<file path="src/rtl/data_mem_access_ctrl.sv">
// Load/store initiator for dataMemory: byte/half/word access, sign/zero extension, read-modify-write.
// Optional misalignment error response is enabled by defining MEM_ALIGN_CHECK_EN.
module data_mem_access_ctrl #(
   parameter int READ_LAT = 1
) (
   input  logic        Clk,
   input  logic        Rst,
   input  logic        reqValid,
   output logic        reqReady,
   input  logic        reqWrite,
   input  logic [1:0]  reqSize,
   input  logic        reqUnsigned,
   input  logic [31:0] reqAddr,
   input  logic [31:0] reqWData,
   output logic        rspValid,
   output logic [31:0] rspRData,
   output logic        rspErr,
   output logic [31:0] memAddr,
   output logic [31:0] memWriteData,
   output logic        memRead,
   output logic        memWrite,
   output logic        memWriteEnable,
   input  logic [31:0] memReadData,
   output logic [2:0]  dbgState
);
   // Handshake: a request transfers on a rising edge where reqValid && reqReady; reqReady is high
   // only in IDLE (and low while Rst is asserted), so one transaction is in flight at a time.
   typedef enum logic [2:0] {
      S_IDLE      = 3'd0,
      S_RD        = 3'd1,
      S_WR_SETUP  = 3'd2,
      S_WR_COMMIT = 3'd3,
      S_RSP       = 3'd4
   } state_t;

   localparam int CW = (READ_LAT > 1) ? $clog2(READ_LAT) : 1;

   state_t          r_state;
   state_t          w_next;
   logic            r_write;
   logic [1:0]      r_size;
   logic            r_unsigned;
   logic [31:0]     r_addr;
   logic [31:0]     r_wword;
   logic [31:0]     r_rdata;
   logic            r_err;
   logic [CW-1:0]   r_cnt;
   logic            w_accept;
   logic            w_misaligned;
   logic            w_rd_done;

   function automatic logic [31:0] f_extract(input logic [31:0] word, input logic [1:0] size,
                                             input logic [1:0] lane, input logic uns);
      logic [7:0]  b;
      logic [15:0] h;
      b = word[{lane, 3'b000} +: 8];
      h = word[{lane[1], 4'b0000} +: 16];
      case (size)
         2'b00:   f_extract = uns ? {24'h0, b} : {{24{b[7]}}, b};
         2'b01:   f_extract = uns ? {16'h0, h} : {{16{h[15]}}, h};
         default: f_extract = word;
      endcase
   endfunction

   function automatic logic [31:0] f_merge(input logic [31:0] word, input logic [15:0] data,
                                           input logic [1:0] size, input logic [1:0] lane);
      logic [31:0] m;
      m = word;
      if (size == 2'b00) m[{lane, 3'b000} +: 8] = data[7:0];
      else               m[{lane[1], 4'b0000} +: 16] = data;
      return m;
   endfunction

   assign w_accept  = reqValid && reqReady;
   assign w_rd_done = (r_state == S_RD) && (r_cnt == CW'(READ_LAT - 1));

`ifdef MEM_ALIGN_CHECK_EN
   assign w_misaligned = ((reqSize == 2'b01) && reqAddr[0]) ||
                         (reqSize[1] && (reqAddr[1:0] != 2'b00));
`else
   assign w_misaligned = 1'b0;
`endif

   always_ff @(posedge Clk or posedge Rst) begin
      if (Rst) r_state <= S_IDLE;
      else     r_state <= w_next;
   end

   always_comb begin
      w_next = r_state;
      case (r_state)
         S_IDLE: begin
            if (w_accept) begin
               if (w_misaligned)                w_next = S_RSP;
               else if (reqWrite && reqSize[1]) w_next = S_WR_SETUP;
               else                             w_next = S_RD;
            end
         end
         S_RD:        if (w_rd_done) w_next = r_write ? S_WR_SETUP : S_RSP;
         S_WR_SETUP:  w_next = S_WR_COMMIT;
         S_WR_COMMIT: w_next = S_RSP;
         S_RSP:       w_next = S_IDLE;
         default:     w_next = S_IDLE;
      endcase
   end

   always_comb begin
      reqReady       = (r_state == S_IDLE) && !Rst;
      memRead        = (r_state == S_RD);
      memWrite       = (r_state == S_WR_SETUP) || (r_state == S_WR_COMMIT);
      memWriteEnable = (r_state == S_WR_COMMIT);
      rspValid       = (r_state == S_RSP);
      rspRData       = (r_state == S_RSP) ? r_rdata : 32'h0;
      rspErr         = (r_state == S_RSP) && r_err;
      memAddr        = (r_state == S_IDLE) ? 32'h0 : {2'b00, r_addr[31:2]};
      memWriteData   = (r_state == S_IDLE) ? 32'h0 : r_wword;
      dbgState       = r_state;
   end

   // Sub-word stores reuse the RD phase; the merged word replaces the right-justified store data.
   always_ff @(posedge Clk or posedge Rst) begin
      if (Rst) begin
         r_write    <= 1'b0;
         r_size     <= 2'b00;
         r_unsigned <= 1'b0;
         r_addr     <= 32'h0;
         r_wword    <= 32'h0;
         r_rdata    <= 32'h0;
         r_err      <= 1'b0;
         r_cnt      <= '0;
      end else if (w_accept) begin
         r_write    <= reqWrite;
         r_size     <= reqSize;
         r_unsigned <= reqUnsigned;
         r_addr     <= reqAddr;
         r_wword    <= reqWrite ? reqWData : 32'h0;
         r_rdata    <= 32'h0;
         r_err      <= w_misaligned;
         r_cnt      <= '0;
      end else if (r_state == S_RD) begin
         if (!w_rd_done)   r_cnt   <= r_cnt + CW'(1);
         else if (r_write) r_wword <= f_merge(memReadData, r_wword[15:0], r_size, r_addr[1:0]);
         else              r_rdata <= f_extract(memReadData, r_size, r_addr[1:0], r_unsigned);
      end
   end
endmodule

</file>
<file path="config.mk">
export PLATFORM = asap7
export DESIGN_NAME = data_mem_access_ctrl
export DESIGN_NICKNAME = d
export VERILOG_FILES = /design/src/rtl/data_mem_access_ctrl.sv
export SDC_FILE = /design/constraint.sdc
export NUM_CORES = 1
export LEC_CHECK = 0
export BUFFER_PORTS_ARGS = -buffer_cell BUFx2_ASAP7_75t_R
export CAP_MARGIN = 20
export CORE_ASPECT_RATIO = 0.5
export CORE_MARGIN = 1
export CORE_UTILIZATION = 46
export CORNER = BC
export CTS_BUF_LIST = BUFx2_ASAP7_75t_R BUFx4_ASAP7_75t_R BUFx8_ASAP7_75t_R
export DETAILED_ROUTE_END_ITERATION = 6
export PLACE_DENSITY = 0.75
export SYNTH_ARGS = -nofsm -noshare
export SYNTH_HDL_FRONTEND = slang
export SYNTH_SLANG_ARGS = --single-unit
</file>
<file path="constraint.sdc">
# times in ps, capacitances in fF
create_clock -name Clk -period 388 [get_ports Clk]
set_input_delay 0 -clock Clk [delete_from_list [all_inputs] [get_ports Clk]]
set_output_delay 0 -clock Clk [all_outputs]
set_load 5 [all_outputs]
</file>
Word level (Yosys, flattened, before mapping)
Cells that the tools add are included.
{ "word_totals": {"reg_bits": 104, "n_memories": 0, "latch_bits": 0, "rom_bits": 0, "inputBits": 103, "ramBits": 0} }
{ "classes": {"eq_ne": 9, "magnitude_cmp": 0, "n_reduce_logical": 15, "n_bitwise": 1, "addsub": 3, "n_mux": 26, "n_mul": 0, "div": 0, "n_shift": 6} }
{ "ops": {"columns": ["cell", "n"], "rows": [
  ["$mux W32", 14],
  ["$bwmux W32", 2],
  ["$pmux W32 S2", 1],
  ["$shift A16 B7 Y32 const A", 1],
  ["$shift A8 B7 Y32 const A", 1],
  ["$shiftx A16 B7 Y32", 1],
  ["$shiftx A32 B6 Y16", 1],
  ["$shiftx A32 B6 Y8", 1],
  ["$shiftx A8 B7 Y32", 1],
  ["$mux W30", 1],
  ["$neg A5 Y7", 2],
  ["$pmux W3 S4", 1],
  ["$mux W3", 3],
  ["$eq A3 B2 Y1 const B", 2],
  ["$reduce_and A3 Y1", 2],
  ["$reduce_bool A2 Y1", 3],
  ["$logic_and A1 B1 Y1", 4],
  ["$ne A2 B1 Y1 const B", 2],
  ["$ne A2 B2 Y1 const B", 2],
  ["$reduce_and A2 Y1", 2],
  ["$eq A3 B1 Y1 const B", 1],
  ["$eq A3 B3 Y1 const B", 1],
  ["$logic_not A3 Y1", 1],
  ["$mux W1", 3],
  ["7 further kinds", 7]
]} }

Logic depth before layout (Yosys ltp)
Gate-level depths: netlist of the first run.
{ "depth": {"word_depth": 8, "ltp_mapped": 8, "ltp_nobuf": 5} }

Worst setup path before layout of the first run
No wires, ideal clock.
{ "synth_timing": {"kind": "input port to flip-flop", "from": "in Rst", "to": "reg r_wword[17]", "stages": 6, "slack_ps": 7.9, "arrival_ps": 365.2, "setup_ps": 14.9, "path_buffers": 3, "cell_sequence": "INVx1 AND3x1 BUFx2 BUFx3 BUFx2 AO32x1"} }
{ "synth_via": {"elab_chain_cells": 5, "word_cells_on_any_way": 8, "classes_between": "mux: 1; reduce/logical: 7"} }
{ "synth_lines": {"columns": ["element", "line", "text"], "rows": [
  ["start: declaration", "7", "input logic Rst,"],
  ["$logic_not A1 Y1 (no source line) *", null, null],
  ["$logic_and A1 B1 Y1 *", "108", "reqReady = (r_state == S_IDLE) && !Rst;"],
  ["$logic_and A1 B1 Y1 *", "74", "assign w_accept = reqValid && reqReady;"],
  ["$reduce_bool A2 Y1 (no source line)", null, null],
  ["$reduce_and A3 Y1 (no source line)", null, null],
  ["end signal: assignment", "136", "r_wword <= reqWrite ? reqWData : 32'h0;"],
  ["end signal: assignment", "142", "else if (r_write) r_wword <= f_merge(memReadData, r_wword[15:0], r_size, r_addr[1:0]);"],
  ["end: declaration", "44", "logic [31:0] r_wword;"]
]} }
Every way passes the cells marked *; elsewhere a longest branch is shown, timed or not.
A chain may end at the register's enable or synchronous reset.

Final worst setup path of the first run
{ "layout_timing": {"from": "reg r_state[2] (netlist: dbgState[2])", "to": "out rspRData[10]"} }
{ "layout_via": {"elab_chain_cells": 2} }
{ "layout_lines": {"columns": ["element", "line", "text"], "rows": [
  ["start: declaration", "38", "state_t r_state;"],
  ["start signal: assignment", "86", "else r_state <= w_next;"],
  ["$eq A3 B3 Y1", null, null],
  ["$mux W32", "113", "rspRData = (r_state == S_RSP) ? r_rdata : 32'h0;"],
  ["end: declaration", "16", "output logic [31:0] rspRData,"]
]} }
No other way between the ends.

==> key figures, run 1 <==
Global route
  – GRT Total Usage: between 10% and 20%
  – Largest net degree at the start of global routing: roughly 110
  – Vias in the first global route: ~8000
  – Grt total ovfl: 0
  – First-pass GRT wire length: approximately 4.1 mm

STA
  – Max-slew violation count: 0
  – # setup viols final: 0
  – RSZ-0062 raised after global routing: false
  – Slew @ Worst Pin: between 200 and 250 ps
  – Final Hold Viols: 10
  – Setup_tns: 0 ps
  – Final period util: 78.8%
  – Slew margin rel.: between 30% and 40%
  – Hold WS: -1.42 ps
  – Final Critical Period: 306 ps
  – Fin Clk Skew: slightly below 5 ps
  – Max Fclk: around 3300 MHz

Clock tree
  – Postcts setup bufs: 0
  – H-tree level count: 3
  – CTS sink cnt: 104
  – Num CTS Buffers: 9
  – CTS tree: done
  – Clock tree buffer depth: 2
  – Reg clk slew, reported paths: approximately 23 ps
  – Root Driver: BUFx4
  – Worst-Skew Late Latency: 52 ps

Status
  – Status: finished, violations left
  – Failing checks: hold timing

Layout
  – Fin area: about 130 sq um
  – Share of cells above drive strength 1: 51.3%
  – FF/Latch Area: between 30 and 40 sq um
  – # diodes: 0
  – P&R area growth vs syn: 44.7%
  – Area used by multi-input combinational logic: around 46 sq um
  – # fillers: ~950
  – Final net count: about 1400

Floorplanning
  – Die height: ~12 um
  – DIE AREA: between 200 and 300 sq um
  – Std-Cell Rows: 36
  – Die width: roughly 22 um
  – Starting Density: around 48%
  – I/O pins: about 210
  – Core Box Area: between 150 and 200 sq um

Worst setup path
  – Critical path type: flip-flop to output port
  – Critical Path Fanout Max: 17
  – CP arrival: about 310 ps
  – WP data required: 388 ps
  – Crit end category: output port
  – R2r endpoint: r_wword[0]
  – Reg2reg setup slack: between 80 and 90 ps
  – Startpoint types: flip-flop
  – Worst flop-to-flop path startpoint: dbgState[2]
  – Register-to-Register Path Depth: 5

Route
  – Vias per cell: 7.09
  – Initial DRC count: 208
  – ANT nets after route: 0
  – DRC violations left: 0
  – Routed wire length: 2.90 mm
  – Vias: between 9000 and 10000
  – Routed wire length per instance: between 2 and 2.5 um
  – Drt pass-1 iters: 4

Pwr
  – Int Pwr: between 1.5 and 2 mW
  – Sw Pwr: around 1.4 mW
  – Power, Total: ~3.0 mW
  – Sw Ratio: a little under half
  – Peak VDD IR: 6.17 mV
  – Sequential share of power: a little over a quarter
  – Clock network fraction of total power: a little over 7%
  – Pwr Density: approximately 22000 nW/um^2
  – Comb pwr share: between 60% and 70%
  – Leak pwr: 65.1 nW

Placement
  – I/O Buffers: between 200 and 250
  – HPWL after detailed placement: roughly 1.8 mm
  – Dpl cell area: approximately 110 sq um
  – GPL Wtd Cong: around 0.6

Yosys
  – Sequential fraction of the synthesis area: 42.4%
  – Synth Warn #: 1
  – Top post-synthesis cells by area: DFFASRHQNx1, NOR2x1, AO22x1, AO21x1, OA21x2
  – Synth Area per Inst: ~0.14 sq um
  – Asr flop ratio synth: 100%
  – Post-synthesis cell count: around 680
  – Largest area contributor in the synthesized netlist: DFFASRHQNx1
  – Top_reg_cell synth: DFFASRHQNx1
  – #FFs+latches synth: between 100 and 150
  – Synth top area share: a little over two fifths
  – Netlist cell types: 31
  – Mapped Area: roughly 93 sq um

Worst hold path
  – Min-Delay Path Class: input port to async pin

Run
  – Max Cap Violations: 0
==> logic make-up after synthesis <==
kind of cell	Yosys count	synth area share (%)
buffers and inverters	125	8.43
flip-flops	104	42.4
other	2	0.0940
AND/OR/NAND/NOR	206	19.7
AO/OA/AOI/OAI	239	29.4
==> critical path, cell delays in order, from the launching register on <==
cell and delay (ps):
DFFASRHQNx1 79, OR3x1 74, BUFx3 49, NOR2x1 12, BUFx2 21
==> state kept, by name (all words and copies together), names as in the netlist <==
| signal | count |
|---|---|
| r_addr | 32 |
| r_write | 1 |
| r_wword | 32 |
| dbgState | 3 |
| r_cnt | 1 |
| r_size | 2 |
| r_rdata | 32 |
| r_unsigned | 1 |
==> cells in the mapped netlist, types with 2 or more instances <==
| cell type | instances |
|---|---|
| DFFASRHQNx1 | 104 |
| NOR2x1 | 92 |
| AO21x1 | 69 |
| INVx1 | 60 |
| AO22x1 | 55 |
| BUFx2 | 48 |
| NAND2x1 | 38 |
| OA21x2 | 38 |
| AND2x2 | 33 |
| AND3x1 | 28 |
| AO221x1 | 17 |
| AOI21x1 | 17 |
| AO32x1 | 16 |
| AO222x2 | 14 |
| BUFx3 | 9 |
| OA211x2 | 9 |
| OR2x2 | 5 |
| OR3x1 | 5 |
| BUFx6f | 3 |
| OAI21x1 | 3 |
| AND4x1 | 2 |
| OR5x1 | 2 |
==> routing by layer <==
| metal | vias to the layer above | global-route usage [%] | routed length, um |
|---|---|---|---|
| M1 | 3401 | - | - |
| M2 | 4820 | 26.1 | 874 |
| M3 | 986 | 23.2 | 1380 |
| M4 | 198 | 4.19 | 434 |
| M5 | 4 | 5.24 | 207 |
| M6 | 0 | 1.05 | 9 |
| M7 | - | 0 | 0 |
==> stage by stage <==
step | util (%) | instances | setup WS [ps]
after floorplan | - | 781 | 7.88
after global placement | 56.7 | 1003 | 119
after detailed placement | 56.7 | 1003 | 112
after CTS | 65.1 | 1225 | 83.5
after global routing | 69.0 | 1328 | 71.6
final | 69.0 | 1328 | 82.3
==> placed cells by master (no fill, tap or decap), types with 16 or more instances in the layout <==
cell type / n
AND2x2: 33
DFFASRHQNx1: 104
BUFx2: 514
AO221x1: 17
AO32x1: 16
INVx1: 59
NOR2x1: 92
AO22x1: 55
AND3x1: 27
NAND2x1: 38
OA21x2: 38
AOI21x1: 17
TIEHIx1: 104
AO21x1: 69
==> cell type report <==
cell class | count | share of cell area (%)
tie | 107 | 3.47
timing repair buffer | 521 | 28.4
clock inverter | 5 | 0.281
multi-input combinational | 445 | 34.0
inverter | 63 | 2.16
clock buffer | 11 | 0.866
sequential | 104 | 29.3
tap | 72 | 1.56
==> power groups by stage <==
stage	Sequential, mW	Clock (mW)	Combinational [mW]
3_3_place_gp	0.816	0	1.69
4_1_cts	0.806	0.218	1.89
6_report	0.813	0.218	1.97
3_5_place_dp	0.816	0	1.71
5_1_grt	0.822	0.228	2.04
2_1_floorplan	0.776	0	1.44
==> worst max path at each step <==
stage                            from           end  slack [ps]  depth (start not counted)
after floorplan                   Rst   r_wword[17]           8                          6
after global placement    dbgState[2]    r_wword[0]         119                          4
after detailed placement  dbgState[2]    r_wword[0]         112                          4
after CTS                 dbgState[2]  rspRData[13]          83                          4
after global routing      dbgState[2]  rspRData[10]          72                          4
final                     dbgState[2]  rspRData[10]          82                          4
==> repair_timing <==
action | CTS | global route
endpoints found under the hold margin | 206 | 150
hold buffers | 206 | 103
resized for setup | 0 | 0
Power figures use the tool's default switching activity.
==> run 2, diff against run 1 <==
- PLACE_DENSITY: 0.75 -> 0.73
- clock period: 388 -> 320 ps (I/O delays scaled with it)
==> key figures, run 2 (synthesized netlist as in run 1, its figures left out) <==
Status
  – Status: complete, no violations

Pwr
  – Pwr Density: 27100 nW/um^2 (+21%)
  – Comb pwr share: 66.0% (+0.3 points)
  – Int Pwr: 1.99 mW (+22%)
  – Leak pwr: 65.6 nW (+0.77%)
  – Clock network fraction of total power: 7.0% (-0.2 points)
  – Sw Pwr: 1.67 mW (+21%)
  – Peak VDD IR: 7.80 mV (+27%)
  – Sequential share of power: 26.9% (-0.2 points)
  – Sw Ratio: 45.7% (-0.18 points)

Worst setup path
  – Slowest-stage cell, CP: DFFASRHQNx1
  – Critical-path cell list: AND3x2, BUFx3, NOR2x1, BUFx2
  – Startpoint types: flip-flop
  – Critical path type: flip-flop to output port
  – WP data required: 320 ps (-68 ps)
  – CP arrival: 310 ps (+4 ps)
  – Critical Path Fanout Max: 46 (+29)
  – Crit end category: output port
  – CP max stage delay: 80 ps (about the same)

Global route
  – GRT Total Usage: 11.9% (-0.17 points)
  – Grt total ovfl: 0 (unchanged)
  – Largest net degree at the start of global routing: 107 (unchanged)
  – Vias in the first global route: 8066 (+0.26%)
  – First-pass GRT wire length: 4.06 mm (-0.47%)

Layout
  – Fin area: 135 sq um (+0.32%)
  – Final net count: 1360 (+0.44%)
  – Most common cell after layout, fill and taps aside: BUFx2
  – Most frequent cells in the layout: BUFx2, DFFASRHQNx1, TIEHIx1
  – Share of cells above drive strength 1: 51.5% (+0.19 points)
  – # diodes: 0 (unchanged)
  – Largest registers: r_addr: 32 flops, r_rdata: 32 flops, r_wword: 32 flops
  – P&R area growth vs syn: 45.2%

Clock tree
  – Postcts setup bufs: 0 (unchanged)
  – Clock tree buffer depth: 2 (unchanged)
  – Reg clk slew, reported paths: 23 ps (about the same)
  – CTS sink cnt: 104 (unchanged)
  – Worst-Skew Late Latency: 51 ps (about the same)
  – Post_cts resized: 0 (unchanged)
  – CTS tree: done
  – Num CTS Buffers: 9 (unchanged)
  – Root Driver: BUFx4
  – H-tree level count: 3 (unchanged)

Route
  – Routed wire length per instance: 2.15 um (-1.4%)
  – Drt pass-1 iters: 4 (unchanged)
  – ANT nets after route: 0 (unchanged)
  – Vias: 9276 (-1.4%)
  – Initial DRC count: 260 (+25%)
  – DRC violations left: 0 (unchanged)
  – Vias per cell: 6.96 (-1.8%)
  – Routed wire length: 2.87 mm (-1.1%)

Placement
  – Dpl ws: 55.4 ps (-56.3 ps)
  – I/O Buffers: 204 (unchanged)
  – HPWL after detailed placement: 1.82 mm (-1.2%)
  – GPL Wtd Cong: 0.606 (+1.9%)
  – Dpl cell area: 111 sq um (+0.32%)

STA
  – Slew @ Worst Pin: 210 ps (+2.20 ps)
  – Setup_tns: 0 ps (unchanged)
  – Max-slew violation count: 0 (unchanged)
  – Fin Clk Skew: 4.32 ps (-0.602 ps)
  – Final Critical Period: 310 ps
  – Final period util: a little over nine tenths
  – Setup ws final: 10.5 ps (-71.8 ps)
  – Max Fclk: 3230 MHz
  – # setup viols final: 0 (unchanged)
  – RSZ-0062 raised after global routing: false
  – Slew margin rel.: 34.3% (-0.69 points)
  – Final Hold Viols: 0 (-10)

Floorplanning
  – Core Box Area: 195 sq um (unchanged)
  – DIE AREA: 267 sq um (unchanged)
  – Die width: 22.1 um (unchanged)
  – Die height: 12.1 um (unchanged)
  – I/O pins: 208 (unchanged)
  – Starting Density: 47.7% (unchanged)
  – Std-Cell Rows: 36 (unchanged)

Run
  – Max Cap Violations: 0 (unchanged)

Worst hold path
  – Min-Delay Path Class: input port to async pin
run 2: what timing repair did:
item	in CTS	in global routing
hold buffers	206	105
endpoints found under the setup margin	0	0
hold endpoints to repair	206	141
run 2: final cells by class:
type                    count  area, sq um
repair buffers            527         38.8
clock inverters             5        0.394
inverters                  63         2.92
multi-input cells         445         45.8
well taps                  72         2.10
tie cells                 107         4.68
clock buffers              10         1.09
fillers                   952         60.1
flip-flops and latches    104         39.4
run 2: path summary, 6_finish.rpt:
kind,from,end,slack (ps),depth (start not counted)
worst min register to register,r_rdata[0],r_rdata[0],51,2
min in group Clk,memReadData[20],r_rdata[20],3,5
worst min-delay path,Rst,r_addr[3],2,5
worst max-delay path,dbgState[2],memWriteData[19],10,4
worst max register to register,dbgState[2],r_wword[2],35,6
max in group asynchronous,Rst,r_rdata[27],261,5
run 2: worst max-delay path: cells and delay by family (launching register included):
kind | cells | cell delay [ps]
flops | 1 | 80
simple gates | 2 | 56
buf+inv | 2 | 65
run 2: routing by layer:
layer,GRT usage [%],routed length (um),share of wire (%),vias to the layer above
M7,0,0,0,-
M6,0,0,0,0
M5,4.01,152,5.3,0
M4,4.98,438,15,184
M3,23.2,1370,48,883
M2,26.2,905,32,4797
M1,-,-,-,3412
run 2: per-stage QoR:
stage | util [%] | std cells | hold slack, ps | power (mW)
6_report | 69.2 | 1333 | 1.98 | 3.66
3_3_place_gp | 56.8 | 1007 | 16.3 | 3.05
3_5_place_dp | 56.8 | 1007 | 16.5 | 3.06
5_1_grt | 69.2 | 1333 | 0.503 | 3.76
4_1_cts | 65.3 | 1228 | -20.9 | 3.53
2_1_floorplan | - | 781 | 4.88 | 2.68
run 2: power groups by stage:
stage	combinational (mW)	sequential [mW]	clock [mW]
floorplan	1.74	0.939	0
detailed placement	2.07	0.990	0
global route	2.49	0.996	0.270
global placement	2.06	0.989	0
CTS	2.29	0.977	0.260
finish	2.41	0.985	0.257
==> run 3, diff against run 2 <==
- BUFFER_PORTS_ARGS: -buffer_cell BUFx2_ASAP7_75t_R -> not set
- DONT_BUFFER_PORTS: not set -> 1
- PLACE_DENSITY: 0.73 -> not set
==> key figures, run 3 (synthesized netlist as in run 1, its figures left out) <==
Worst setup path
  – CP delay by family, top: buffers and inverters
  – Slowest-stage cell, CP: DFFASRHQNx1
  – Critical path type: flip-flop to flip-flop
  – Critical Path Fanout Max: 27 (-41%)
  – Crit end category: flip-flop
  – Critical-path cell list: INVx6, OR5x1, BUFx3, AO221x1, AO32x1, BUFx2, BUFx2
  – CP arrival: 331 ps (+22 ps)
  – Crit-path most repeated cell: BUFx2
  – WP data required: 368 ps (+48 ps)
  – Buf/Inv on CP: 4 (+2)
  – CP max stage delay: 79 ps (about the same)
  – Startpoint types: flip-flop

Route
  – Routed wire length per instance: 2.33 um (+8.1%)
  – ANT nets after route: 0 (unchanged)
  – Initial DRC count: 264 (+1.5%)
  – DRC violations left: 0 (unchanged)
  – Drt pass-1 iters: 4 (unchanged)
  – Vias per cell: 7.23 (+3.9%)
  – Vias: 8789 (-5.3%)
  – Routed wire length: 2.83 mm (-1.4%)

Status
  – Failing checks: hold timing
  – Status: finished, violations left

Clock tree
  – Root Driver: BUFx4
  – CTS tree: done
  – Clock tree buffer depth: 2 (unchanged)
  – Postcts setup bufs: 0 (unchanged)
  – Num CTS Buffers: 9 (unchanged)
  – CTS sink cnt: 104 (unchanged)
  – H-tree level count: 3 (unchanged)
  – Reg clk slew, reported paths: 23 ps (about the same)
  – Worst-Skew Late Latency: 51 ps (about the same)

Global route
  – Largest net degree at the start of global routing: 107 (unchanged)
  – Grt total ovfl: 0 (unchanged)
  – GRT Total Usage: 11.7% (-0.18 points)
  – First-pass GRT wire length: 3.95 mm (-2.7%)
  – Vias in the first global route: 7262 (-10%)

Layout
  – Final net count: 1242 (-8.7%)
  – FF/Latch Area: 39.4 sq um (unchanged)
  – P&R area growth vs syn: 36.9%
  – Area used by multi-input combinational logic: 45.8 sq um (unchanged)
  – Most frequent cells in the layout: BUFx2, DFFASRHQNx1, TIEHIx1
  – Share of cells above drive strength 1: 46.5% (-5.0 points)
  – Most common cell after layout, fill and taps aside: BUFx2
  – Largest registers: r_addr: 32 flops, r_rdata: 32 flops, r_wword: 32 flops
  – # diodes: 0 (unchanged)
  – # fillers: 1064 (+12%)

Floorplanning
  – Std-Cell Rows: 36 (unchanged)
  – I/O pins: 208 (unchanged)
  – Starting Density: 47.7% (unchanged)
  – Die height: 12.1 um (unchanged)
  – DIE AREA: 267 sq um (unchanged)
  – Die width: 22.1 um (unchanged)
  – Core Box Area: 195 sq um (unchanged)

STA
  – Hold WS: -22.7 ps (-24.6 ps)
  – Setup_tns: 0 ps (unchanged)
  – RSZ-0062 raised after global routing: false
  – Max-slew violation count: 0 (unchanged)
  – # setup viols final: 0 (unchanged)
  – Fin Clk Skew: 4.11 ps (-0.210 ps)
  – Final period util: 88.6% (-8.1 points)
  – Final Hold Viols: 21 (+21)
  – Slew @ Worst Pin: 139 ps (-71.1 ps)
  – Final Critical Period: 284 ps (-26.0 ps)
  – Max Fclk: 3530 MHz (+9.2%)
  – Slew margin rel.: 56.5% (+22 points)
  – Setup ws final: 36.5 ps (+26.0 ps)

Placement
  – GPL Wtd Cong: 0.580 (-4.4%)
  – Dpl ws: 66.1 ps (+10.7 ps)
  – I/O Buffers: 0 (-100%)
  – HPWL after detailed placement: 1.83 mm (+0.26%)

Pwr
  – Peak VDD IR: 7.25 mV (-7.0%)
  – Pwr Density: 28900 nW/um^2 (+6.8%)
  – Leak pwr: 62.4 nW (-4.8%)

Run
  – Max Cap Violations: 0 (unchanged)

Worst hold path
  – Min-Delay Path Class: input port to flip-flop
[run 3: per-stage QoR]
step / area (sq um) / total power [mW] / cells / utilization (%)
6_report: 127 / 3.68 / 1216 / 65.2
5_1_grt: 127 / 3.79 / 1216 / 65.2
4_1_cts: 113 / 3.37 / 1013 / 57.7
3_5_place_dp: 98.2 / 2.80 / 826 / 50.3
3_3_place_gp: 98.2 / 2.79 / 826 / 50.3
2_1_floorplan: 97.7 / 2.68 / 781 / -
[run 3: worst paths after layout]
check	startpoint	end	slack, ps	cells after the start
max	dbgState[2]	r_wword[18]	36	7
min	reqSize[1]	r_size[1]	-23	3
max reg2reg	dbgState[2]	r_wword[18]	36	7
min reg2reg	r_rdata[2]	r_rdata[2]	52	2
max in group asynchronous	Rst	r_addr[25]	225	7
min in group asynchronous	Rst	r_write	10	6
[run 3: layout make-up]
type                            count  share of cell area, %
Tap cell                           72                   1.65
Timing Repair Buffer              409                   24.0
Tie cell                          107                   3.67
Clock buffer                       15                   1.47
Inverter                           63                   2.29
Clock inverter                      1                 0.0687
Sequential cell                   104                   30.9
Multi-Input combinational cell    445                   35.9
[run 3: worst reg2reg max path, stage delays in order, from the launching register on]
cell and delay, ps:
DFFASRHQNx1 79, INVx6 15, OR5x1 56, BUFx3 44, AO221x1 39, AO32x1 23, BUFx2 14, BUFx2 13
[run 3: power breakdown]
| group | internal [mW] | total [mW] | leakage (nW) | switching, mW |
|---|---|---|---|---|
| Clock | 0.144 | 0.309 | 1.55 | 0.165 |
| Combinational | 1.11 | 2.39 | 48.9 | 1.28 |
| Sequential | 0.769 | 0.985 | 12.0 | 0.217 |
| Total | 2.02 | 3.68 | 62.4 | 1.66 |
[run 3: per-layer routing]
metal	global-route usage [%]	share of wire (%)	wire length, um	vias to the layer above
M1	-	-	-	3177
M2	26.5	34	965	4749
M3	22.0	47	1340	709
M4	5.16	14	382	154
M5	4.15	4.9	140	0
M6	0	0	0	0
M7	0	0	0	-
[run 3: what timing repair did]
item                                    CTS  global route
endpoints found under the hold margin   206           191
hold buffers                            171           203
gates resized for setup                   0             0
endpoints found under the setup margin    0             0
